<file path="src/rtl/alu_arbiter.sv">
// Two-requester front end for one shared ALU: round-robin accept, registered execute,
// then the tagged result is held until the consumer acknowledges it.
module alu_arbiter #(
  parameter int WIDTH = 16
) (
  input  logic             clk,
  input  logic             rst,
  input  logic             req0,
  input  logic [2:0]       op0,
  input  logic [WIDTH-1:0] a0,
  input  logic [WIDTH-1:0] b0,
  output logic             gnt0,
  input  logic             req1,
  input  logic [2:0]       op1,
  input  logic [WIDTH-1:0] a1,
  input  logic [WIDTH-1:0] b1,
  output logic             gnt1,
  output logic [WIDTH-1:0] result,
  output logic             zero,
  output logic             res_id,
  output logic             res_valid,
  input  logic             res_ack,
  output logic             busy
);

  localparam logic [1:0] IDLE = 2'd0;
  localparam logic [1:0] EXEC = 2'd1;
  localparam logic [1:0] RESP = 2'd2;

  logic [1:0]       state;
  logic             prio;
  logic [2:0]       op_q;
  logic [WIDTH-1:0] a_q;
  logic [WIDTH-1:0] b_q;
  logic             id_q;
  logic             accept;
  logic             winner;
  logic [WIDTH-1:0] alu_out;

  // With both requests up the pointer decides; otherwise the lone requester wins.
  always_comb begin
    accept = (state == IDLE) && (req0 || req1);
    winner = (req0 && req1) ? prio : req1;
    gnt0   = accept && !winner;
    gnt1   = accept && winner;
  end

  // NOTE: every output of a combinational block gets a default before the case,
  // so no path through it can leave a value unassigned and infer a latch.
  always_comb begin
    alu_out = '0;
    case (op_q)
      3'd0: alu_out = a_q + b_q;
      3'd1: alu_out = a_q - b_q;
      3'd2: alu_out = a_q ^ b_q;
      3'd3: alu_out = a_q & b_q;
      3'd4: alu_out = a_q | b_q;
      3'd5: alu_out = a_q + {{(WIDTH-1){1'b0}}, 1'b1};
      3'd6: alu_out = a_q << 1;
      3'd7: alu_out = a_q >> 1;
      default: alu_out = '0;
    endcase
  end

  assign busy = (state != IDLE);

  // NOTE: state registers use non-blocking assignments so every flop samples
  // the pre-edge values, independent of statement order.
  always_ff @(posedge clk) begin
    if (rst) begin
      state     <= IDLE;
      prio      <= 1'b0;
      op_q      <= '0;
      a_q       <= '0;
      b_q       <= '0;
      id_q      <= 1'b0;
      result    <= '0;
      zero      <= 1'b0;
      res_id    <= 1'b0;
      res_valid <= 1'b0;
    end else begin
      case (state)
        IDLE: begin
          if (accept) begin
            op_q  <= winner ? op1 : op0;
            a_q   <= winner ? a1 : a0;
            b_q   <= winner ? b1 : b0;
            id_q  <= winner;
            prio  <= ~winner;
            state <= EXEC;
          end
        end
        EXEC: begin
          result    <= alu_out;
          zero      <= (alu_out == '0);
          res_id    <= id_q;
          res_valid <= 1'b1;
          state     <= RESP;
        end
        RESP: begin
          if (res_ack) begin
            res_valid <= 1'b0;
            state     <= IDLE;
          end
        end
        default: state <= IDLE;
      endcase
    end
  end

endmodule
</file>
<file path="config.mk">
export PLATFORM = ihp-sg13g2
export DESIGN_NAME = alu_arbiter
export DESIGN_NICKNAME = d
export VERILOG_FILES = /design/src/rtl/alu_arbiter.sv
export SDC_FILE = /design/constraint.sdc
export NUM_CORES = 1
export LEC_CHECK = 0
export BUFFER_PORTS_ARGS = -buffer_cell sg13g2_buf_2
export CAP_MARGIN = 10
export CORE_ASPECT_RATIO = 0.9
export CORE_MARGIN = 24
export CORE_UTILIZATION = 50
export DETAILED_ROUTE_END_ITERATION = 8
export MAX_ROUTING_LAYER = Metal4
export PLACE_DENSITY_LB_ADDON = 0.3
export SYNTH_ARGS = -nofsm -noshare
export SYNTH_HDL_FRONTEND = slang
export SYNTH_SLANG_ARGS = --single-unit
export TNS_END_PERCENT = 10
</file>
<file path="constraint.sdc">
create_clock -name clk -period 2 [get_ports clk]
set_input_delay 0.4 -clock clk [delete_from_list [all_inputs] [get_ports clk]]
set_output_delay 0.4 -clock clk [all_outputs]
set_load 0.02 [all_outputs]
</file>
<file path="ihp-sg13g2_excerpts/config.mk">
# From ihp-sg13g2/config.mk (excerpt)
# The design's config.mk overrides what is set with ?=.
export DONT_USE_CELLS += \
sg13g2_lgcp_1 \
sg13g2_sighold \
sg13g2_slgcp_1 \
sg13g2_dfrbp_2
export CORE_MARGIN ?= 17.5
export PLACE_DENSITY ?= 0.65
export MIN_ROUTING_LAYER    ?= Metal2
export MAX_ROUTING_LAYER    ?= Metal5
</file>
<file path="ihp-sg13g2_excerpts/tech.lef">
# From ihp-sg13g2/lef/sg13g2_tech.lef (excerpt)
LAYER Metal1
  TYPE ROUTING ;
  DIRECTION HORIZONTAL ;
  PITCH 0.42 ;
  WIDTH 0.16 ;
END Metal1
LAYER Metal2
  TYPE ROUTING ;
  DIRECTION VERTICAL ;
  PITCH 0.48 ;
  WIDTH 0.20 ;
END Metal2
LAYER Metal3
  TYPE ROUTING ;
  DIRECTION HORIZONTAL ;
  PITCH 0.42 ;
  WIDTH 0.20 ;
END Metal3
LAYER Metal4
  TYPE ROUTING ;
  DIRECTION VERTICAL ;
  PITCH 0.48 ;
  WIDTH 0.20 ;
END Metal4
LAYER Metal5
  TYPE ROUTING ;
  DIRECTION HORIZONTAL ;
  PITCH 0.42 ;
  WIDTH 0.20 ;
END Metal5
# From ihp-sg13g2/lef/sg13g2_stdcell.lef (excerpt)
SITE CoreSite
  CLASS CORE ;
  SIZE 0.48 BY 3.78 ;
END CoreSite
</file>
<file path="ihp-sg13g2_excerpts/setRC.tcl">
# From ihp-sg13g2/setRC.tcl (excerpt)
# kohm/um and pF/um, for estimates until the routed wires are extracted.
set_layer_rc -layer Metal2 -resistance 2.53519E-03 -capacitance 1.69121E-04
set_layer_rc -layer Metal3 -resistance 1.54329E-03 -capacitance 1.82832E-04
set_layer_rc -layer Metal4 -resistance 6.31424E-04 -capacitance 1.66454E-04
set_layer_rc -layer Metal5 -resistance 6.84051E-04 -capacitance 8.57431E-05
set_wire_rc -signal -resistance 2.07259E-03 -capacitance 1.73072E-04
set_wire_rc -clock -resistance 2.48603E-03 -capacitance 1.44812E-04
</file>
<file path="ihp-sg13g2_excerpts/cells.lib">
/* Parts of the Liberty data used for synthesis and timing (excerpt, values as in the source). It
   holds, for a selection of cell families, the type with the most instances after synthesis (run
   1). It also covers part of the worst setup path after layout (run 1). Delay tables are given for
   some arcs of that path. Other cells, attributes and tables are omitted. */
/* ihp-sg13g2/lib/sg13g2_stdcell_typ_1p20V_25C.lib */
library (sg13g2_stdcell_typ_1p20V_25C) {
  delay_model : table_lookup;
  capacitive_load_unit (1,pf);
  leakage_power_unit : "1pW";
  time_unit : "1ns";
  voltage_unit : "1V";
  nom_temperature : 25;
  nom_voltage : 1.2;
  operating_conditions (sg13g2_stdcell_typ_1p20V_25C) {
    process : 1;
    temperature : 25;
    voltage : 1.2;
  }
  lu_table_template (TIMING_DELAY_7x7ds1) {
    variable_1 : input_net_transition;
    variable_2 : total_output_net_capacitance;
  }
  cell (sg13g2_a21oi_1) {
    area : 9.072;
    cell_leakage_power : 114.477;
    pin (Y) {
      direction : "output";
      function : "!((A1*A2)+B1)";
      max_capacitance : 0.3;
    }
    pin (A1) {
      direction : "input";
      capacitance : 0.00301392;
    }
    pin (A2) {
      direction : "input";
      capacitance : 0.00304949;
    }
    pin (B1) {
      direction : "input";
      capacitance : 0.00287829;
    }
  }
  cell (sg13g2_dfrbpq_2) {
    area : 50.8032;
    pin (Q) {
      direction : "output";
      function : "IQ";
      max_capacitance : 0.6;
      timing () {
        related_pin : "CLK";
        timing_sense : non_unate;
        timing_type : rising_edge;
        cell_fall (TIMING_DELAY_7x7ds1) {
          index_1 ("0.0186, 0.0966, 0.174, 0.3294, 0.6408, 1.263, 2.5074");
          index_2 ("0.001, 0.0468, 0.078, 0.1296, 0.216, 0.36, 0.6");
          values ( \
            "0.166796, 0.229169, 0.264228, 0.321604, 0.417295, 0.576601, 0.841756", \
            "0.204373, 0.266674, 0.301771, 0.359087, 0.454836, 0.614001, 0.879566", \
            "0.229688, 0.291984, 0.327085, 0.384473, 0.480137, 0.639458, 0.904642", \
            "0.266348, 0.328652, 0.363775, 0.42114, 0.516847, 0.676008, 0.941281", \
            "0.317347, 0.379652, 0.414753, 0.472102, 0.567793, 0.727, 0.992259", \
            "0.386113, 0.448498, 0.483598, 0.540978, 0.636648, 0.795895, 1.06114", \
            "0.47277, 0.535037, 0.570129, 0.627507, 0.723248, 0.882508, 1.14765" \
          );
        }
      }
    }
    pin (CLK) {
      direction : "input";
      capacitance : 0.00277906;
    }
    pin (D) {
      direction : "input";
      capacitance : 0.00142328;
    }
    pin (RESET_B) {
      direction : "input";
      capacitance : 0.00513072;
    }
    ff (IQ,IQN) {
      clear : "RESET_B'";
      clocked_on : "CLK";
      next_state : "D";
    }
  }
  cell (sg13g2_nand2_1) {
    area : 7.2576;
    cell_leakage_power : 81.2456;
    pin (Y) {
      direction : "output";
      function : "!(A*B)";
      max_capacitance : 0.3;
    }
    pin (A) {
      direction : "input";
      capacitance : 0.00288593;
    }
    pin (B) {
      direction : "input";
      capacitance : 0.00297812;
    }
  }
  cell (sg13g2_nor4_2) {
    area : 21.7728;
    pin (Y) {
      direction : "output";
      function : "!(A+B+C+D)";
      max_capacitance : 0.6;
      timing () {
        related_pin : "D";
        timing_sense : negative_unate;
        timing_type : combinational;
        cell_fall (TIMING_DELAY_7x7ds1) {
          index_1 ("0.0186, 0.0966, 0.174, 0.3294, 0.6408, 1.263, 2.5074");
          index_2 ("0.001, 0.0468, 0.078, 0.1296, 0.216, 0.36, 0.6");
          values ( \
            "0.023581, 0.0761434, 0.110627, 0.167645, 0.263054, 0.422073, 0.687013", \
            "0.047281, 0.122949, 0.160202, 0.218223, 0.313635, 0.47254, 0.737584", \
            "0.0596324, 0.158041, 0.201597, 0.26487, 0.362754, 0.521926, 0.786741", \
            "0.0744208, 0.210536, 0.266184, 0.342578, 0.452531, 0.618445, 0.884084", \
            "0.0919074, 0.287068, 0.363486, 0.464605, 0.601624, 0.793689, 1.07719", \
            "0.108219, 0.390456, 0.50106, 0.640738, 0.827229, 1.07294, 1.41183", \
            "0.114653, 0.515168, 0.6792, 0.885989, 1.14629, 1.48738, 1.93068" \
          );
        }
      }
    }
    pin (A) {
      direction : "input";
      capacitance : 0.00575888;
    }
    pin (B) {
      direction : "input";
      capacitance : 0.00571716;
    }
    pin (C) {
      direction : "input";
      capacitance : 0.00567206;
    }
    pin (D) {
      direction : "input";
      capacitance : 0.00553397;
    }
  }
  cell (sg13g2_o21ai_1) {
    area : 9.072;
    cell_leakage_power : 126.64;
    pin (Y) {
      direction : "output";
      function : "!((A1+A2)*B1)";
      max_capacitance : 0.3;
      timing () {
        related_pin : "A1";
        timing_sense : negative_unate;
        timing_type : combinational;
        cell_rise (TIMING_DELAY_7x7ds1) {
          index_1 ("0.0186, 0.0966, 0.174, 0.3294, 0.6408, 1.263, 2.5074");
          index_2 ("0.001, 0.0234, 0.039, 0.0648, 0.108, 0.18, 0.3");
          values ( \
            "0.0668415, 0.223627, 0.330984, 0.508018, 0.804765, 1.29807, 2.12143", \
            "0.0953483, 0.256032, 0.363672, 0.540956, 0.837477, 1.33134, 2.15476", \
            "0.113884, 0.283765, 0.391799, 0.569293, 0.86581, 1.36012, 2.18272", \
            "0.14018, 0.334521, 0.447091, 0.626565, 0.923634, 1.41808, 2.24234", \
            "0.177062, 0.419033, 0.545726, 0.737104, 1.04045, 1.5361, 2.35958", \
            "0.230108, 0.545586, 0.69841, 0.92049, 1.25197, 1.76604, 2.59242", \
            "0.311662, 0.729801, 0.929623, 1.20332, 1.59581, 2.17108, 3.04503" \
          );
        }
      }
    }
    pin (A1) {
      direction : "input";
      capacitance : 0.00337155;
    }
    pin (A2) {
      direction : "input";
      capacitance : 0.0033406;
    }
    pin (B1) {
      direction : "input";
      capacitance : 0.00320963;
    }
  }
}
</file>
==> After elaboration in Yosys (flattened, before gate mapping) <==
Cells that the tools add are included.
{ "word_totals": {"ff_bits": 58, "in_bits": 75} }
{ "op_classes": {"n_addsub": 3, "n_eq_ne": 11, "n_mux": 10, "bitwise": 4, "n_reduce_logical": 14} }
{ "ops": {"columns": ["cell", "count"], "rows": [
  ["$pmux 16 s8", 1],
  ["$mux 16", 2],
  ["$add 16x1->16 const B", 1],
  ["$add 16x16->16", 1],
  ["$and 16x16->16", 1],
  ["$logic_not 16->1", 1],
  ["$or 16x16->16", 1],
  ["$sub 16x16->16", 1],
  ["$xor 16x16->16", 1],
  ["$eq 3x3->1 const B", 4],
  ["$eq 3x2->1 const B", 2],
  ["$pmux 2 s3", 1],
  ["$reduce_and 2->1", 3],
  ["$logic_and 1x1->1", 4],
  ["$mux 2", 2],
  ["$ne 2x2->1 const B", 2],
  ["$reduce_bool 2->1", 2],
  ["$eq 3x1->1 const B", 1],
  ["$logic_not 3->1", 1],
  ["$mux 3", 1],
  ["$eq 2x1->1 const B", 1],
  ["$eq 2x2->1 const B", 1],
  ["$logic_not 2->1", 1],
  ["$mux 1", 2],
  ["other kinds (4)", 4]
]} }

==> Depth between registers and ports, before layout <==
Gate-level depths: netlist (run 1).
{ "logic_depth": {"depth_word": 4, "depth_mapped": 16, "depth_no_buf": 13} }

==> Worst setup path after synthesis (run 1) <==
OpenSTA, ideal clock, no wires.
{ "synth_path": {"kind": "reg-to-reg", "from": "register b_q[2]", "to": "register zero", "path_buffers": 3, "path_stages_with_launch": 17, "t_arrival_ps": 2109, "slack_ps": -238, "required_ps": 1871, "setup_time_ps": 129, "period_less_slack_ps": 2238, "path_cell_list": "dfrbpq_1 > buf_16 > or4_1 > buf_4 > nor4_2 > o21ai_1 > nand2_2 > a221oi_1 > a221oi_1 > buf_4 > a21oi_2 > nor4_2 > mux2_1 > mux2_1 > and4_1 > nand4_1 > o21ai_1"} }
{ "synth_via": {"elab_chain_cells": 3} }
{ "synth_rtl": {"columns": ["element", "line", "text"], "rows": [
  ["start, declared", "34", "logic [WIDTH-1:0] b_q;"],
  ["start signal, assigned", "87", "b_q <= winner ? b1 : b0;"],
  ["$sub 16x16->16 (tied with other cells)", "54", "3'd1: alu_out = a_q - b_q;"],
  ["$pmux 16 s8 *", "52", "case (op_q)"],
  ["$logic_not 16->1 *", "95", "zero <= (alu_out == '0);"],
  ["end signal, assigned", "95", null],
  ["end, declared", "19", "output logic zero,"]
]} }
Every way passes the cells marked *; elsewhere a longest branch is shown, timed or not.
A chain may end at the register's enable or synchronous reset.

==> Final worst setup path (run 1) <==
{ "layout_path": {"from": "register b_q[0]", "to": "register result[15]"} }
{ "layout_via": {"elab_chain_cells": 2} }
{ "layout_rtl": {"columns": ["element", "line", "text"], "rows": [
  ["$sub 16x16->16 or $add 16x16->16 (tied branches)", "54, 53", null],
  ["$pmux 16 s8 *", "52", null],
  ["end signal, assigned", "94", "result <= alu_out;"],
  ["end, declared", "18", "output logic [WIDTH-1:0] result,"]
]} }
Marks and branches as above.

==> Cells and area after synthesis (run 1), for the excerpt's cell types <==
{ "synth_cells_by_type": {"columns": ["cell", "count", "total_area_um2"], "rows": [
  ["nand2_1", 97, 704.0],
  ["a21oi_1", 70, 635.0],
  ["o21ai_1", 68, 616.9],
  ["nor4_2", 7, 152.4],
  ["other types (37)", 463, 7006.9],
  ["total", 705, 9115.3]
]} }

==> Slew, load and delay along the final worst setup path (run 1) <==
Loads are pin plus wire capacitance. Wire resistance can move a delay away from a plain table lookup.
{ "layout_path_start": {"kind": "reg-to-reg", "launch_clock_arrival_ns": 0.2898} }
{ "layout_path_arcs": {"columns": ["cell", "pins", "edge_in_out", "wire_delay_in_ns", "input_slew_ns", "fanout", "load_pF", "cell_delay_ns", "out_arrival_ns"], "rows": [
  ["dfrbpq_2", "CLK to Q", "rise to fall", 0.0000, 0.0263, 5, 0.0214, 0.1982, 0.4879],
  ["buf_1", "A to X", "fall to fall", 0.0003, 0.0454, 1, 0.0079, 0.0810, 0.5693],
  ["nor4_2", "A to Y", "fall to rise", 0.0001, 0.0340, 3, 0.0158, 0.2050, 0.7744],
  ["buf_1", "A to X", "rise to rise", 0.0001, 0.1861, 1, 0.0034, 0.1134, 0.8879],
  ["buf_1", "A to X", "rise to rise", 0.0000, 0.0306, 1, 0.0053, 0.0674, 0.9553],
  ["buf_1", "A to X", "rise to rise", 0.0000, 0.0311, 1, 0.0105, 0.0829, 1.0383],
  ["nor4_2", "D to Y", "rise to fall", 0.0002, 0.0514, 1, 0.0074, 0.0422, 1.0807],
  ["a21oi_2", "B1 to Y", "fall to rise", 0.0000, 0.0621, 3, 0.0124, 0.0899, 1.1706],
  ["nor2_1", "B to Y", "rise to fall", 0.0001, 0.0798, 1, 0.0048, 0.0508, 1.2216],
  ["o21ai_1", "A1 to Y", "fall to rise", 0.0000, 0.0410, 3, 0.0143, 0.1686, 1.3903],
  ["nand3_1", "A to Y", "rise to fall", 0.0003, 0.1780, 3, 0.0161, 0.1993, 1.5898],
  ["buf_2", "A to X", "fall to fall", 0.0003, 0.1726, 5, 0.0190, 0.1461, 1.7363],
  ["nand4_1", "B to Y", "fall to rise", 0.0001, 0.0453, 3, 0.0116, 0.0734, 1.8097],
  ["buf_1", "A to X", "rise to rise", 0.0001, 0.0720, 1, 0.0051, 0.0845, 1.8943],
  ["nand4_1", "A to Y", "rise to fall", 0.0000, 0.0318, 2, 0.0115, 0.1464, 2.0407],
  ["a21oi_2", "A1 to Y", "fall to rise", 0.0001, 0.1584, 4, 0.0159, 0.1278, 2.1686],
  ["buf_1", "A to X", "rise to rise", 0.0002, 0.0997, 1, 0.0044, 0.0939, 2.2626],
  ["nor3_1", "A to Y", "rise to fall", 0.0000, 0.0304, 1, 0.0049, 0.0417, 2.3044],
  ["or4_1", "B to X", "fall to fall", 0.0000, 0.0317, 2, 0.0112, 0.2251, 2.5295],
  ["nor2_1", "B to Y", "fall to rise", 0.0001, 0.0668, 1, 0.0034, 0.0648, 2.5944],
  ["nor3_1", "B to Y", "rise to fall", 0.0000, 0.0555, 1, 0.0018, 0.0428, 2.6373]
]} }
{ "layout_path_end": {"t_arrival_ns": 2.6373, "required_ns": 2.1663, "slack_ns": -0.4710} }

==> flow_summary.json, run 1 <==
{
  "aggregate_global_routing_overflow": 0,
  "dpl-instance-area_um2": 11200,
  "grt_first_pass_wirelength_um": 39500,
  "period_needed_ns": 2.47,
  "worst-slew-pin-transition_ns": 0.361,
  "synthesis.area_um2": 9120,
  "dp_worst_setup_slack_ns": -0.468,
  "io_buffers": 96,
  "synthCells": 705,
  "yosys.area.top_type_share_pct": 31.2,
  "worst_skew_pair.late_latency_ns": 0.29,
  "drt-metal2-wl_um": 12600,
  "final_core_utilization_pct": 69.5,
  "fin_nets": 1112,
  "grt_setup_unrepaired": "yes",
  "track_usage_pct": 13.9,
  "tap_cells": 0,
  "placeableCoreArea_um2": 17700,
  "worst_ep_arrival_time_ns": 2.64,
  "firstDrtPassIters": 5,
  "first_iter_violations": 493,
  "antenna_violations_before_repair": 0,
  "synth_top_area_cell": "sg13g2_dfrbpq_1",
  "htree_levels": 4,
  "clockRootBuffer": "sg13g2_buf_8",
  "avgSynthCellArea_um2": 12.9,
  "detailroute.wirelength.metal4_um": 1970,
  "cts_made_buffers": 17,
  "setup_clock_skew_after_layout_ns": 0.00475,
  "wl_per_cell_um": 24.5,
  "vias_per_cell": 6.04,
  "cts_buffer_depth": 2,
  "gp_congestion": 0.695,
  "failed_checks": "fanout limit, setup timing",
  "chipHeight_um": 176,
  "crit_required_ns": 2.17,
  "finalMaxSlewViolations": 0,
  "start_util_pct": 51.4,
  "power.density_cell_area_nw_per_um2": 381,
  "dieArea_um2": 33500,
  "maxCapViolCount": 0,
  "yosys_register_bits": 58,
  "remaining_drc_errors": 0,
  "post_route_cells_drive_above_1_share_pct": 17.8,
  "critPathLaunchType": "register",
  "cts.sink_count": 58,
  "max_slew_margin_pct": 85.6,
  "top_level_ports": 97,
  "antenna-diode-count": 0,
  "cts_tree": "built",
  "grt_max_degree": 17,
  "hold_class": "in -> reg",
  "synth.top_cells.by_area": "sg13g2_dfrbpq_1 (31%), sg13g2_nand2_1 (7.7%), sg13g2_a21oi_1 (7.0%)",
  "finalWorstSetupSlack_ns": -0.471,
  "layout-area-overhead-vs-synth_pct": 35.2,
  "fin_worst_hold_slack_ns": 0.280,
  "fmax_mhz": 405,
  "cts-hold-fix-buffers": 0,
  "p_leak_nw": 420,
  "routed_wirelength_um": 25500,
  "metal3RoutedLength_um": 10900,
  "synth.lib_cells_used.distinct": 41,
  "hold_viol": 0,
  "status": "complete, but fails checks",
  "worstPathMaxFanout": 5,
  "synth_warnings": 1,
  "critical_path.endpoint_type": "register",
  "fp.dieW_um": 190,
  "clk_pin_slew_worst_paths_ns": 0.03,
  "via_count": 6290,
  "antenna_left": 0,
  "placement_rows": 33,
  "drv_fanout": 1,
  "seq_area_frac_synth_pct": 31.2,
  "vdd.ir_drop.worst_uv": 9480,
  "timing_worst_setup_path_type": "reg -> reg",
  "dp_hpwl_um": 20100,
  "first_global_vias": 6147,
  "stdcell_area_um2": 12300,
  "finalCritPeriodShare_pct": 124,
  "report.final.setup_viol": 10
}
cells by family (layout without fill, tap and decap cells):
logic type	after synthesis	in the layout	share of synthesized area, %
buf+inv	98	377	10.1
flops	58	58	31.2
xor+xnor	21	21	3.34
mux	9	9	1.81
simple gates	302	302	29.7
other cells	1	58	0.0796
compound gates	216	216	23.8
cells in the final DEF (no fill, tap or decap), types with 8 or more instances in the layout:
cell,count
sg13g2_buf_1,204
sg13g2_buf_2,119
sg13g2_nand2_1,95
sg13g2_o21ai_1,68
sg13g2_a21oi_1,66
sg13g2_tiehi,58
sg13g2_nor2_1,55
sg13g2_a22oi_1,55
sg13g2_dfrbpq_1,53
sg13g2_inv_1,28
sg13g2_nor3_1,23
sg13g2_nand3_1,19
sg13g2_nand4_1,19
sg13g2_xnor2_1,17
sg13g2_buf_16,16
sg13g2_and2_1,15
sg13g2_a221oi_1,13
sg13g2_nor2b_1,9
sg13g2_nor4_2,9
sg13g2_nand2b_1,8
sg13g2_or2_1,8
sg13g2_mux2_1,8
area by class of cell:
cell class                 count  area, um2
timing repair buffer         330       2700
clock inverter                 6       32.7
fill                         871       5400
multi-input combinational    548       5440
inverter                      24        134
tie                           58        421
clock buffer                  17        749
sequential                    58       2850
state kept, by name, indices dropped and copies added, names as in the netlist:
| register | flops |
|---|---|
| prio | 1 |
| result | 16 |
| state | 2 |
| b_q | 16 |
| op_q | 3 |
| zero | 1 |
| res_valid | 1 |
| res_id | 1 |
| id_q | 1 |
| a_q | 16 |
path summary, 6_finish.rpt:
check	start	to	slack, ns	cells past startpoint
setup / recovery	b_q[0]	result[15]	-0.47	20
hold / removal	b0[3]	b_q[3]	0.28	3
setup reg to reg	b_q[0]	result[15]	-0.47	20
hold reg to reg	result[3]	result[3]	0.30	2
stage by stage:
| stage | setup TNS [ns] | power [mW] | std cells |
|---|---|---|---|
| 2_1_floorplan | -0.701 | 2.53 | 762 |
| 3_3_place_gp | -1.97 | 2.87 | 994 |
| 3_5_place_dp | -2.91 | 2.92 | 994 |
| 4_1_cts | -2.87 | 4.65 | 1023 |
| 5_1_grt | -5.71 | 4.90 | 1041 |
| 6_report | -3.37 | 4.70 | 1041 |
Yosys cell counts, drive strengths merged:
library cell,number
nand2,99
buf,74
a21oi,73
o21ai,68
nor2,60
dfrbpq,58
a22oi,55
nor3,27
inv,24
nand3,19
nand4,19
xnor2,17
and2,16
nor4,15
a221oi,13
nor2b,10
mux2,9
nand2b,9
or2,8
a21o,7
nand3b,7
or4,6
xor2,4
and3,3
and4,2
or3,2
tiehi,1
timing repair:
item / in CTS / in global routing
endpoints found under the setup margin: 10 / 12
resized for setup: 6 / 24
setup buffers: 6 / 18
pin swaps: 12 / 26
where the power goes:
group          switching (mW)  internal (mW)
Clock                   0.486           1.20
Sequential             0.0681           1.71
Combinational           0.699          0.535
worst max-delay path, cell delays in order (launching register included):
cell,delay (ns)
sg13g2_dfrbpq_2,0.20
sg13g2_buf_1,0.08
sg13g2_nor4_2,0.21
sg13g2_buf_1,0.11
sg13g2_buf_1,0.07
sg13g2_buf_1,0.08
sg13g2_nor4_2,0.04
sg13g2_a21oi_2,0.09
sg13g2_nor2_1,0.05
sg13g2_o21ai_1,0.17
sg13g2_nand3_1,0.20
sg13g2_buf_2,0.15
sg13g2_nand4_1,0.07
sg13g2_buf_1,0.08
sg13g2_nand4_1,0.15
sg13g2_a21oi_2,0.13
sg13g2_buf_1,0.09
sg13g2_nor3_1,0.04
sg13g2_or4_1,0.23
sg13g2_nor2_1,0.06
sg13g2_nor3_1,0.04
metal layers:
layer | part of all wire, % | track usage, % | up-vias
Metal2 | 50 | 26.0 | 2776
Metal1 | - | - | 3159
Metal4 | 7.7 | 0.253 | 0
Metal3 | 43 | 15.3 | 355
Metal5 | 0 | - | -
No activity file was read; power rests on OpenSTA's default activity.
==> run 2, diff against run 1 <==
==> constraint.sdc (replaced) <==
create_clock -name clk -period 2 [get_ports clk]
set_input_delay 0 -clock clk [delete_from_list [all_inputs] [get_ports clk]]
set_output_delay 0 -clock clk [all_outputs]
set_load 0.02 [all_outputs]
==> run 2 against run 1 <==
The flow still finishes with violations (fanout limit, setup timing). Largest cell class unchanged. Cell area is 9.3% higher. First-iteration DRC count is 20% higher. Total power is 5.3% higher.
==> flow_summary.json, run 2 (same netlist as run 1, synthesis figures left out) <==
{
  "commonest_non_fill_non_tap_cells_in_the_layout": "sg13g2_buf_1 (213), sg13g2_buf_2 (122), sg13g2_nand2_1 (94)",
  "hold_class": "in -> reg",
  "worst_hold_path.num_cells": 5,
  "gp_congestion": 0.704,
  "cts_buffer_depth": 2,
  "worst_ep_arrival_time_ns": 2.78,
  "worst_skew_pair.late_latency_ns": 0.29,
  "htree_levels": 4,
  "crit_start": "b_q[3]",
  "chipHeight_um": 176,
  "layout-area-overhead-vs-synth_pct": 47.8,
  "grt_first_pass_wirelength_um": 45000,
  "worst-path-buf-inv": 7,
  "vias_per_cell": 6.23,
  "report.final.setup_viol": 11,
  "ff2ff_path_depth": 19,
  "maxCapViolCount": 0,
  "worstPathCellList": "buf_2 > nor4_2 > buf_2 > buf_1 > nand4_1 > buf_4 > nor4_2 > buf_1 > and2_1 > buf_1 > nor3_1 > o21ai_1 > o21ai_1 > buf_1 > nand4_1 > nand4_1 > or4_1 > nor2_1 > nor3_1",
  "track_usage_pct": 15.9,
  "dp_hpwl_um": 20000,
  "r2r_start": "b_q[3]",
  "fmax_mhz": 384,
  "hold_viol": 0,
  "start_util_pct": 51.4,
  "remaining_drc_errors": 0,
  "critPathLaunchType": "register",
  "via_count": 6990,
  "dpl-instance-area_um2": 11200,
  "hold_path.startpoint": "req1",
  "critical_path.endpoint_type": "register",
  "aggregate_global_routing_overflow": 0,
  "routed_wirelength_um": 29100,
  "placeableCoreArea_um2": 17700,
  "fp.dieW_um": 190,
  "max_slew_margin_pct": 84.5,
  "clk_pin_slew_worst_paths_ns": 0.03,
  "failed_checks": "fanout limit, setup timing",
  "layout.cells.most_common": "sg13g2_buf_1",
  "clockRootBuffer": "sg13g2_buf_8",
  "status": "complete, but fails checks",
  "crit_required_ns": 2.17,
  "antenna-diode-count": 0,
  "antenna_left": 0,
  "worst-slew-pin-transition_ns": 0.388,
  "crit_path_top_delay_cell": "sg13g2_or4_1",
  "placement_rows": 33,
  "stdcell_area_um2": 13500,
  "p_leak_nw": 377,
  "largest_registers": "a_q: 16 flops, b_q: 16 flops, result: 16 flops",
  "cts_made_buffers": 17,
  "firstDrtPassIters": 5,
  "period_needed_ns": 2.60,
  "antenna_violations_before_repair": 0,
  "cts.sink_count": 58,
  "first_global_vias": 6630,
  "final_core_utilization_pct": 76.0,
  "finalMaxSlewViolations": 0,
  "filler_cell_count": 765,
  "path_delay_family": "simple AND/OR/NAND/NOR gates",
  "top_level_ports": 97,
  "grt_max_degree": 17,
  "fin_nets": 1184,
  "cts_tree": "built",
  "finalWorstSetupSlack_ns": -0.604,
  "setup_clock_skew_after_layout_ns": 0.00737,
  "post_route_cells_drive_above_1_share_pct": 15.7,
  "worstPathMaxFanout": 4,
  "dieArea_um2": 33500,
  "power.density_cell_area_nw_per_um2": 367,
  "critical-path-max-stage-delay_ns": 0.21,
  "crit_path_frequent_cell": "sg13g2_buf_1",
  "grt_setup_unrepaired": "yes",
  "critical_path_depth": 19,
  "finalCritPeriodShare_pct": 130,
  "wl_per_cell_um": 25.9,
  "drv_fanout": 1,
  "first_iter_violations": 593,
  "vdd.ir_drop.worst_uv": 12600,
  "timing_worst_setup_path_type": "reg -> reg",
  "io_buffers": 96,
  "tap_cells": 0
}
==> run 2: changes by cell type in the layout (fill, tap and decap cells not counted), moves of 3 or more <==
cell / change
sg13g2_buf_2: +3
sg13g2_nor2_1: +3
sg13g2_nor3_1: +3
sg13g2_dlygate4sd3_1: +72
sg13g2_nor2_2: -3
sg13g2_nor3_2: -3
sg13g2_buf_1: +9
==> run 2: timing repair <==
item,in CTS,in global routing
pin swaps,10,29
endpoints found under the hold margin,38,0
setup buffers,11,13
setup endpoints to repair,10,12
hold buffers,72,0
gates resized for setup,3,16
==> run 2: worst paths after layout <==
kind,slack (ns),to
worst max-delay path,-0.60,result[15]
worst min-delay path,0.27,id_q
worst max register to register,-0.60,result[15]
worst min register to register,0.30,result[2]
==> run 2: per-layer routing <==
layer | vias up | routed length (um) | global-route usage [%]
Metal5 | - | 0 | -
Metal4 | 0 | 2690 | 1.00
Metal3 | 483 | 11700 | 16.2
Metal2 | 3187 | 14800 | 30.5
Metal1 | 3320 | - | -
==> run 2: area by class of cell <==
cell class                 instances  area [um2]  share of cell area [%]
clock buffer                      26         815                    6.05
clock inverter                     6        32.7                   0.242
inverter                          24         136                    1.01
multi-input combinational        548        5380                    39.9
sequential                        58        2850                    21.2
tie                               58         421                    3.12
timing repair buffer             402        3840                    28.5
==> run 2: stage by stage <==
step	power, mW	hold slack (ns)	setup slack (ns)	instances	setup TNS, ns
floorplan	2.53	0.106	-0.204	762	-0.701
global placement	2.87	0.171	-0.407	994	-1.94
detailed placement	2.91	0.175	-0.503	994	-3.17
CTS	4.84	0.226	-0.505	1109	-3.22
global route	5.14	0.282	-0.751	1122	-5.95
finish	4.95	0.269	-0.604	1122	-4.22
==> run 2: power by group <==
group	total [mW]	switching, mW	internal [mW]
Combinational	1.38	0.744	0.633
Sequential	1.78	0.0713	1.71
Clock	1.79	0.538	1.25
Total	4.95	1.35	3.59
==> run 2: worst min-delay path, cell delays in order <==
cell	delay, ns
sg13g2_buf_2	0.07
sg13g2_and3_1	0.16
sg13g2_buf_1	0.18
sg13g2_a21oi_1	0.08
sg13g2_nor2_1	0.04
==> run 3, diff against run 2 <==
Settings changed: CORE_ASPECT_RATIO 0.9 to unset.
==> run 3 against run 2 <==
Routed wire length shrank 1.4%. Clock skew grew 0.0081 ns. Non-clock buffer count shrank 4. The run still ends with fanout limit, setup timing unresolved. Setup slack gained 0.081 ns. Highest routed layer unchanged.
==> flow_summary.json, run 3 (same netlist as run 1, synthesis figures left out) <==
{
  "status": "complete, but fails checks",
  "failed_checks": "fanout limit, setup timing",
  "finalCritPeriodShare_pct": 126,
  "grt_setup_unrepaired": "yes",
  "combPwrFrac_pct": 32.6,
  "timing_worst_setup_path_type": "reg -> reg",
  "crit_path_top_delay_cell": "sg13g2_or4_1",
  "grt_max_degree": 17,
  "maxCapViolCount": 0,
  "layout-area-overhead-vs-synth_pct": 44.7,
  "antenna_violations_before_repair": 0,
  "power.internal_mw": 3.00,
  "largest_registers": "a_q: 16 flops, b_q: 16 flops, result: 16 flops",
  "busiest_layer": "Metal2",
  "gp_congestion": 0.699,
  "critical-path-max-stage-delay_ns": 0.26,
  "worst_ep_arrival_time_ns": 2.75,
  "first_global_vias": 6508,
  "setup_clock_skew_after_layout_ns": 0.0154,
  "first_iter_violations": 635,
  "post-place-cells": 985,
  "worst-slew-pin-transition_ns": 0.364,
  "post_route_cells_drive_above_1_share_pct": 16.2,
  "routed_wirelength_um": 28700,
  "placeableCoreArea_um2": 17800,
  "worst-path-buf-inv": 5,
  "hold_class": "in -> reg",
  "worst_skew_pair.late_latency_ns": 0.34,
  "chipHeight_um": 183,
  "clock_power_share_pct": 25.4,
  "hold_viol": 0,
  "grt_use_metal2_pct": 29.9,
  "top_level_ports": 97,
  "critical_path.endpoint_type": "register",
  "aggregate_global_routing_overflow": 0,
  "power_frac_seq_pct": 42.1,
  "remaining_drc_errors": 0,
  "critPathLaunchType": "register",
  "worstPathCellList": "or4_1 > buf_8 > buf_1 > o21ai_1 > a221oi_1 > a21oi_1 > o21ai_1 > nand3_1 > buf_2 > buf_1 > nand4_1 > nand4_1 > a21oi_2 > o21ai_1 > buf_1 > nand4_1 > o21ai_1 > nor2_1",
  "layout.cells.most_common": "sg13g2_buf_1",
  "clk_pin_slew_worst_paths_ns": 0.03,
  "crit_required_ns": 2.22,
  "grt_use_metal3_pct": 15.6,
  "start_util_pct": 51.1,
  "htree_levels": 4,
  "final_core_utilization_pct": 73.9,
  "clockRootBuffer": "sg13g2_buf_4",
  "fp.dieW_um": 183,
  "fin_worst_hold_slack_ns": 0.0396,
  "report.final.setup_viol": 10,
  "via_count": 7015,
  "track_usage_pct": 15.5,
  "p_leak_nw": 394,
  "io_buffers": 96,
  "antenna-diode-count": 0,
  "power.density_cell_area_nw_per_um2": 320,
  "fmax_mhz": 396,
  "fin_nets": 1180,
  "post-layout-total-power_mw": 4.22,
  "worstPathMaxFanout": 6,
  "wl_per_cell_um": 25.7,
  "dp_hpwl_um": 20700,
  "drv_fanout": 1,
  "filler_cell_count": 806,
  "cts.sink_count": 58,
  "vdd.ir_drop.worst_uv": 6140,
  "placement_rows": 35,
  "finalWorstSetupSlack_ns": -0.523,
  "vias_per_cell": 6.27,
  "cts_tree": "built",
  "commonest_non_fill_non_tap_cells_in_the_layout": "sg13g2_buf_1 (206), sg13g2_buf_2 (120), sg13g2_nand2_1 (95)",
  "grt_first_pass_wirelength_um": 43600,
  "firstDrtPassIters": 5,
  "cts_made_buffers": 17,
  "path_delay_family": "simple AND/OR/NAND/NOR gates",
  "dieArea_um2": 33500,
  "period_needed_ns": 2.52,
  "finalMaxSlewViolations": 0,
  "antenna_left": 0,
  "power.switching_fraction_pct": 28.8,
  "crit_path_frequent_cell": "sg13g2_o21ai_1",
  "layout.cells.non_filler": 1118,
  "tap_cells": 0,
  "cts_buffer_depth": 2,
  "net-switching-power_mw": 1.21,
  "grt_use_metal4_pct": 1.02,
  "max_slew_margin_pct": 85.5
}
==> run 3: worst register-to-register path: cells and delay by family, from the launching register on <==
kind,cells,stage delay [ns]
compound gates,7,0.80
buf+inv,5,0.49
flops,1,0.20
simple gates,6,0.94
==> run 3: final cells by class <==
cell class                 instances  area [um2]  area share (%)
timing repair buffer             398        3890            29.5
inverter                          24         134            1.02
clock inverter                     6        32.7           0.248
multi-input combinational        548        5410            41.0
sequential                        58        2850            21.6
clock buffer                      26         457            3.47
tie                               58         421            3.19
==> run 3: layer usage <==
metal   routed length (um)  share of wire [%]  vias to the layer above
Metal5                   0                  0                        -
Metal4                3180                 11                        0
Metal3               11200                 39                      526
Metal2               14300                 50                     3190
Metal1                   -                  -                     3299
==> run 3: power groups by stage <==
stage / clock (mW) / sequential (mW) / combinational (mW)
detailed placement: 0 / 1.79 / 1.14
CTS: 1.07 / 1.77 / 1.28
finish: 1.07 / 1.77 / 1.37
floorplan: 0 / 1.77 / 0.760
global route: 1.13 / 1.78 / 1.49
global placement: 0 / 1.78 / 1.09
==> run 3: path summary, 6_finish.rpt <==
kind                      to  cells past startpoint    from  slack [ns]
setup reg to reg  result[14]                     18  b_q[1]       -0.52
setup / recovery  result[14]                     18  b_q[1]       -0.52
hold / removal          id_q                      3     rst        0.04
hold reg to reg       res_id                      2    id_q        0.30
==> run 3: per-stage QoR <==
| step | instance area [um2] | TNS (ns) | setup slack [ns] |
|---|---|---|---|
| 3_5_place_dp | 11200 | -3.12 | -0.492 |
| 5_1_grt | 13200 | -5.12 | -0.655 |
| 4_1_cts | 13000 | -2.78 | -0.435 |
| 6_report | 13200 | -3.44 | -0.523 |
| 3_3_place_gp | 11200 | -1.95 | -0.367 |
| 2_1_floorplan | 9540 | -0.701 | -0.204 |
==> run 3: what timing repair did <==
item / 4_1_cts / 5_1_grt
endpoints found under the hold margin: 38 / 0
hold buffers: 72 / 0
setup buffers: 13 / 16
pin swaps: 22 / 36
endpoints found under the setup margin: 10 / 12
resized for setup: 7 / 17
